[config.mk]
export PLATFORM = asap7
export DESIGN_NAME = spi_slave_target
export DESIGN_NICKNAME = d
export VERILOG_FILES = /design/src/rtl/spi_pkg.sv /design/src/rtl/spi_sync_edge.sv /design/src/rtl/spi_slave_target.sv
export SDC_FILE = /design/constraint.sdc
export NUM_CORES = 1
export LEC_CHECK = 0
export BUFFER_PORTS_ARGS = -buffer_cell BUFx2_ASAP7_75t_R
export CAP_MARGIN = 10
export CORE_MARGIN = 1.2
export CORE_UTILIZATION = 54
export CORNER = WC
export CTS_CLUSTER_DIAMETER = 8
export DETAILED_ROUTE_END_ITERATION = 8
export MAX_ROUTING_LAYER = M5
export PLACE_DENSITY = 0.78
export SLEW_MARGIN = 20
export SYNTH_ARGS = -nofsm -noshare
export SYNTH_HDL_FRONTEND = slang
export SYNTH_SLANG_ARGS = --single-unit
export TNS_END_PERCENT = 1
[constraint.sdc]
# times in ps, capacitances in fF
create_clock -name clk -period 420 [get_ports clk]
set_clock_uncertainty 15 [all_clocks]
set_input_delay 84 -clock clk [delete_from_list [all_inputs] [get_ports clk]]
set_output_delay 84 -clock clk [all_outputs]
set_load 0.5 [all_outputs]
[src/rtl/spi_pkg.sv]
// Shared definitions for the SPI mode-0 target: FSM encoding, default command
// bytes and the field layout of the 32-bit cmd_addr word.
package spi_pkg;

    typedef enum logic [2:0] {
        ST_IDLE,
        ST_CMD_ADDR,
        ST_RD_DATA,
        ST_WR_DATA,
        ST_IGNORE
    } state_t;

    localparam logic [7:0] CMD_READ_DEF  = 8'h03;
    localparam logic [7:0] CMD_WRITE_DEF = 8'h02;

    localparam int CMD_MSB  = 31;
    localparam int CMD_LSB  = 24;
    localparam int ADDR_MSB = 23;
    localparam int ADDR_LSB = 0;

    localparam logic [5:0] FRAME_BITS = 6'd32;

    function automatic logic [7:0] cmd_of(input logic [31:0] cmd_addr);
        return cmd_addr[CMD_MSB:CMD_LSB];
    endfunction

    function automatic logic [23:0] addr_of(input logic [31:0] cmd_addr);
        return cmd_addr[ADDR_MSB:ADDR_LSB];
    endfunction

endpackage

[src/rtl/spi_sync_edge.sv]
// Multi-flop synchronizer for one asynchronous SPI pin, with single-clk
// rise/fall pulses derived from the synchronized level and its previous value.
module spi_sync_edge #(
    parameter int SYNC_STAGES = 2
) (
    input  logic clk,
    input  logic rst_n,
    input  logic i_d,
    output logic o_level,
    output logic o_rise,
    output logic o_fall
);

    logic [SYNC_STAGES-1:0] r_sync;
    logic                   r_prev;

    // Reset to 0 so a chip select held low across reset never fakes a cs_fall.
    always_ff @(posedge clk) begin
        if (!rst_n) begin
            r_sync <= '0;
            r_prev <= 1'b0;
        end else begin
            r_sync <= {r_sync[SYNC_STAGES-2:0], i_d};
            r_prev <= r_sync[SYNC_STAGES-1];
        end
    end

    assign o_level = r_sync[SYNC_STAGES-1];
    assign o_rise  = r_sync[SYNC_STAGES-1] & ~r_prev;
    assign o_fall  = ~r_sync[SYNC_STAGES-1] & r_prev;

endmodule

[src/rtl/spi_slave_target.sv]
// SPI mode-0 (CPOL=0, CPHA=0, MSB first) target: decodes a 32-bit cmd_addr
// header into a backend request, serves read data on MISO, collects write data.
module spi_slave_target
    import spi_pkg::*;
#(
    parameter logic [7:0] CMD_READ    = CMD_READ_DEF,
    parameter logic [7:0] CMD_WRITE   = CMD_WRITE_DEF,
    parameter int         SYNC_STAGES = 2
) (
    input  logic        clk,
    input  logic        rst_n,
    input  logic        spi_clk,
    input  logic        spi_cs_n,
    input  logic        spi_mosi,
    output logic        spi_miso,
    output logic        req_valid,
    output logic        req_write,
    output logic [23:0] req_addr,
    input  logic        rd_valid,
    input  logic [31:0] rd_data,
    output logic        wr_valid,
    output logic [31:0] wr_data,
    output logic [5:0]  wr_bits,
    output logic        rd_underrun
);

    logic w_sck_level_unused, w_sck_rise, w_sck_fall;
    logic w_cs_level_unused, w_cs_rise, w_cs_fall;
    logic w_mosi, w_mosi_rise_unused, w_mosi_fall_unused;

    spi_sync_edge #(.SYNC_STAGES(SYNC_STAGES)) u_sync_sck (
        .clk(clk), .rst_n(rst_n), .i_d(spi_clk),
        .o_level(w_sck_level_unused), .o_rise(w_sck_rise), .o_fall(w_sck_fall)
    );

    spi_sync_edge #(.SYNC_STAGES(SYNC_STAGES)) u_sync_cs (
        .clk(clk), .rst_n(rst_n), .i_d(spi_cs_n),
        .o_level(w_cs_level_unused), .o_rise(w_cs_rise), .o_fall(w_cs_fall)
    );

    spi_sync_edge #(.SYNC_STAGES(SYNC_STAGES)) u_sync_mosi (
        .clk(clk), .rst_n(rst_n), .i_d(spi_mosi),
        .o_level(w_mosi), .o_rise(w_mosi_rise_unused), .o_fall(w_mosi_fall_unused)
    );

    state_t      r_state;
    logic [5:0]  r_bit_cnt;
    logic [31:0] r_shift_in;
    logic [30:0] r_shift_out;   // bit 31 already lives on spi_miso
    logic [31:0] r_wr_shift;
    logic        r_loaded;
    logic        r_fell;
    logic        r_dphase;

    always_ff @(posedge clk) begin
        if (!rst_n) begin
            r_state     <= ST_IDLE;
            r_bit_cnt   <= '0;
            r_shift_in  <= '0;
            r_shift_out <= '0;
            r_wr_shift  <= '0;
            r_loaded    <= 1'b0;
            r_fell      <= 1'b0;
            r_dphase    <= 1'b0;
            spi_miso    <= 1'b0;
            req_valid   <= 1'b0;
            req_write   <= 1'b0;
            req_addr    <= '0;
            wr_valid    <= 1'b0;
            wr_data     <= '0;
            wr_bits     <= '0;
            rd_underrun <= 1'b0;
        end else begin
            req_valid   <= 1'b0;
            wr_valid    <= 1'b0;
            rd_underrun <= 1'b0;
            if (r_state != ST_IDLE && w_cs_rise) begin
                r_state  <= ST_IDLE;
                spi_miso <= 1'b0;
                if (r_state == ST_WR_DATA && r_bit_cnt != 6'd0) begin
                    wr_valid <= 1'b1;
                    wr_data  <= r_wr_shift;
                    wr_bits  <= r_bit_cnt;
                end
            end else begin
                case (r_state)
                    ST_IDLE: begin
                        spi_miso <= 1'b0;
                        if (w_cs_fall) begin
                            r_state    <= ST_CMD_ADDR;
                            r_bit_cnt  <= '0;
                            r_shift_in <= '0;
                        end
                    end
                    ST_CMD_ADDR: begin
                        if (r_bit_cnt == FRAME_BITS) begin
                            r_bit_cnt <= '0;
                            if (cmd_of(r_shift_in) == CMD_READ) begin
                                r_state     <= ST_RD_DATA;
                                req_valid   <= 1'b1;
                                req_write   <= 1'b0;
                                req_addr    <= addr_of(r_shift_in);
                                r_shift_out <= '0;
                                r_loaded    <= 1'b0;
                                r_fell      <= 1'b0;
                                r_dphase    <= 1'b0;
                            end else if (cmd_of(r_shift_in) == CMD_WRITE) begin
                                r_state    <= ST_WR_DATA;
                                req_valid  <= 1'b1;
                                req_write  <= 1'b1;
                                req_addr   <= addr_of(r_shift_in);
                                r_wr_shift <= '0;
                            end else begin
                                r_state <= ST_IGNORE;
                            end
                        end else if (w_sck_rise) begin
                            r_shift_in <= {r_shift_in[30:0], w_mosi};
                            r_bit_cnt  <= r_bit_cnt + 6'd1;
                        end
                    end
                    ST_RD_DATA: begin
                        // The trailing fall of the last header bit is not a data edge.
                        if (w_sck_rise)
                            r_dphase <= 1'b1;
                        if (w_sck_fall && r_dphase) begin
                            r_fell <= 1'b1;
                            if (r_loaded) begin
                                spi_miso    <= r_shift_out[30];
                                r_shift_out <= {r_shift_out[29:0], 1'b0};
                            end else if (!r_fell && rd_valid) begin
                                r_loaded    <= 1'b1;
                                spi_miso    <= rd_data[30];
                                r_shift_out <= {rd_data[29:0], 1'b0};
                            end else if (!r_fell) begin
                                rd_underrun <= 1'b1;
                            end
                        end else if (rd_valid && !r_loaded && !r_fell) begin
                            r_loaded    <= 1'b1;
                            spi_miso    <= rd_data[31];
                            r_shift_out <= rd_data[30:0];
                        end
                    end
                    ST_WR_DATA: begin
                        if (w_sck_rise) begin
                            r_wr_shift <= {r_wr_shift[30:0], w_mosi};
                            if (r_bit_cnt != FRAME_BITS)
                                r_bit_cnt <= r_bit_cnt + 6'd1;
                        end
                    end
                    default: begin
                        spi_miso <= 1'b0;
                    end
                endcase
            end
        end
    end

endmodule
==> impl_metrics.env <==
export IMPL_reg2reg_to="req_addr[17]"
export IMPL_antenna_left=0
export IMPL_path_max_fanout=8
export IMPL_setup_violations=109
export IMPL_post_drt_wl_per_cell_microns=1.90
export IMPL_worst_setup_path_type="reg2reg"
export IMPL_rows=58
export IMPL_syn2layout_area_growth_pct=12.7
export IMPL_crit_start="r_shift_in[28]"
export IMPL_holdPathEnd="r_bit_cnt[4]"
export IMPL_cts_sinks=182
export IMPL_die_area_sq_um=337
export IMPL_maxCapViolations=0
export IMPL_min_delay_path_depth=2
export IMPL_finalPower_uw=817
export IMPL_clk_latency_ps=126
export IMPL_tns_ps=-544
export IMPL_critPathArrivalTime_ps=533
export IMPL_grt_max_degree=47
export IMPL_synth_seq_cells=182
export IMPL_cp_num_buf_inv=1
export IMPL_layout_common_cells="DFFHQNx1 (181), BUFx2 (150), INVx1 (145)"
export IMPL_startpoint_type="register"
export IMPL_max_freq_mhz=2320
export IMPL_drt_iter0_markers=311
export IMPL_yosysTopAreaCellShare_pct=38.6
export IMPL_overflow=0
export IMPL_critPathTopFamily="simple AND/OR/NAND/NOR gates"
export IMPL_grtUsageTotal_pct=11.7
export IMPL_core_sq_um=249
export IMPL_via_per_inst=7.29
export IMPL_cts_buffer_depth=2
export IMPL_status="complete, but fails checks"
export IMPL_syn_instance_count=1132
export IMPL_synth_area_sq_um=137
export IMPL_port_buffer_count=104
export IMPL_max_slew_margin_rel_pct=54.7
export IMPL_required_ps=521
export IMPL_setup_slack_ps=-11.9
export IMPL_ios=105
export IMPL_power_density_mw_per_mm2=5280
export IMPL_cts_root_buffer="BUFx4"
export IMPL_yosysTopAreaCell="DFFHQNx1"
export IMPL_cts_tree="built"
export IMPL_grt_pass1_wl_mm=4.18
export IMPL_via_count=9735
export IMPL_final_common_cell="DFFHQNx1"
export IMPL_seqCellArea_sq_um=53.1
export IMPL_crit_chain="AND4x1, AND4x2, AND5x2, BUFx6f, NAND2x1, OA211x2"
export IMPL_tightest_slew_ps=145
export IMPL_peakVddDrop_mv=2.63
export IMPL_drt_total_wl_mm=2.54
export IMPL_hold_viol=0
export IMPL_hp_class="in2reg"
export IMPL_fp_dieH_microns=18.3
export IMPL_avgSynthCellArea_sq_um=0.121
export IMPL_cp_slowest_cell="DFFHQNx1"
export IMPL_ys_warnings_count=1
export IMPL_cts_buffers_inserted=17
export IMPL_yosysSeqAreaShare_pct=38.6
export IMPL_fin_crit_ps=432
export IMPL_grt_pass1_vias=8979
export IMPL_dpl_hpwl_mm=1.65
export IMPL_violations="negative setup slack"
export IMPL_initial_utilization_pct=55.2
export IMPL_fill_cells=1272
export IMPL_finalNetCount=1245
export IMPL_drcViolationCount=0
export IMPL_reg2reg_from="r_shift_in[28]"
export IMPL_drive_gt1_share_pct=44.3
export IMPL_max_stage_delay_ps=83
export IMPL_rrSetupSlack_ps=-12
export IMPL_multiInputGateArea_sq_um=65.4
export IMPL_rr_worst_depth=6
export IMPL_htreeDepth=4
export IMPL_path_depth=6
export IMPL_p_leak_uw=2.29
export IMPL_antenna_cells=0
export IMPL_gp_congestion=0.566
export IMPL_worstHoldStart="rst_n"
export IMPL_fin_crit_sh_pct=103
export IMPL_slew_viol_final=0
export IMPL_rsz0062_at_grt="yes"
export IMPL_final_core_util_pct=62.3
export IMPL_clkTransAtPathRegs_ps=28
export IMPL_drt_pass1_iterations=4
export IMPL_synthTopCellsByArea="DFFHQNx1 (39%), OA21x2 (9.9%), OA211x2 (8.1%)"
export IMPL_dieWidth_microns=18.3
export IMPL_syn_nets=1170
export IMPL_ys_types=35
export IMPL_endpoint_kind="register"
## final cells by class
cell class | count | share of cell area (%)
well taps | 116 | 2.18
clock buffers | 21 | 2.95
clock inverters | 11 | 1.65
flip-flops and latches | 182 | 34.3
multi-input cells | 641 | 42.2
inverters | 150 | 4.29
repair buffers | 215 | 12.4
## sequential cells by signal (all words and copies together) (netlist names), 2 cells and up
name / cells
r_state: 3
u_sync_cs.r_sync: 2
u_sync_sck.r_sync: 2
wr_data: 32
r_wr_shift: 32
wr_bits: 6
req_addr: 24
r_shift_in: 32
u_sync_mosi.r_sync: 2
r_shift_out: 31
r_bit_cnt: 6
## synth_stat cells
cell type    n
AND5x2       2
NOR3x1       1
OA211x2     95
BUFx6f       4
OR2x2        3
NOR2x1      69
OAI22x1      2
BUFx2      124
AND2x2      43
BUFx12f      2
AO21x1      41
INVx2        1
OR4x1        2
AO221x1      2
OR3x1        9
OR5x1       62
INVx1      149
OA21x2     133
AOI21x1      7
AND4x1      12
BUFx3       29
AND3x1      73
BUFx4f       1
AOI221x1     2
DFFHQNx1   182
NAND2x1     65
AND5x1       5
OA31x2       2
NAND3x1      1
AOI211x1     2
AO211x2      1
AO32x1       1
MAJx2        1
AOI22x1      1
OAI21x1      3
## worst max-delay path by stage
| stage | end | slack [ps] |
|---|---|---|
| 4_1_cts | r_shift_in[13] | -8 |
| 2_1_floorplan | wr_data[23] | -38 |
| 6_report | req_addr[17] | -12 |
| 5_1_grt | req_addr[13] | -19 |
| 3_3_place_gp | r_shift_in[8] | -32 |
| 3_5_place_dp | r_shift_in[13] | -35 |
## cell families after synthesis
logic type / count (synthesis) / synth area share [%]
flops: 182 / 38.6
fa+ha+maj: 1 / 0.0956
compound gates: 292 / 23.1
simple gates: 347 / 24.1
buf+inv: 310 / 14.1
## layer usage
layer	global-route usage, %	routed length, microns
M2	22.0	1060
M3	17.6	1240
M4	2.02	169
M5	2.30	72
M6	-	0
M7	-	0
## worst register-to-register path: stages (launching register included)
cell and delay [ps]:
DFFHQNx1 83, AND4x1 60, AND4x2 67, AND5x2 83
BUFx6f 46, NAND2x1 15, OA211x2 53
## where the power goes
| part | switching [uW] | internal [uW] | leakage (uW) |
|---|---|---|---|
| clock network | 170 | 197 | 0.121 |
| registers | 0.525 | 404 | 0.458 |
| logic | 22.7 | 19.7 | 1.71 |
| total | 194 | 621 | 2.29 |
## timing repair
item / CTS / global route
cloned: 8 / 0
hold buffers: 6 / 0
endpoints found under the setup margin: 149 / 164
hold endpoints to repair: 3 / 0
resized for setup: 27 / 10
setup buffers: 7 / 2
pin swaps: 39 / 10
## through the flow
| stage | setup WS [ps] | cells | hold slack (ps) | area [sq um] |
|---|---|---|---|---|
| finish | -11.9 | 1336 | 8.26 | 155 |
| global route | -18.5 | 1336 | 2.28 | 155 |
| CTS | -8.04 | 1334 | 2.56 | 154 |
| detailed placement | -34.6 | 1281 | 57.2 | 145 |
| global placement | -32.0 | 1281 | 57.8 | 145 |
| floorplan | -37.7 | 1132 | 56.7 | 137 |
(Power assumes the default switching activity.)
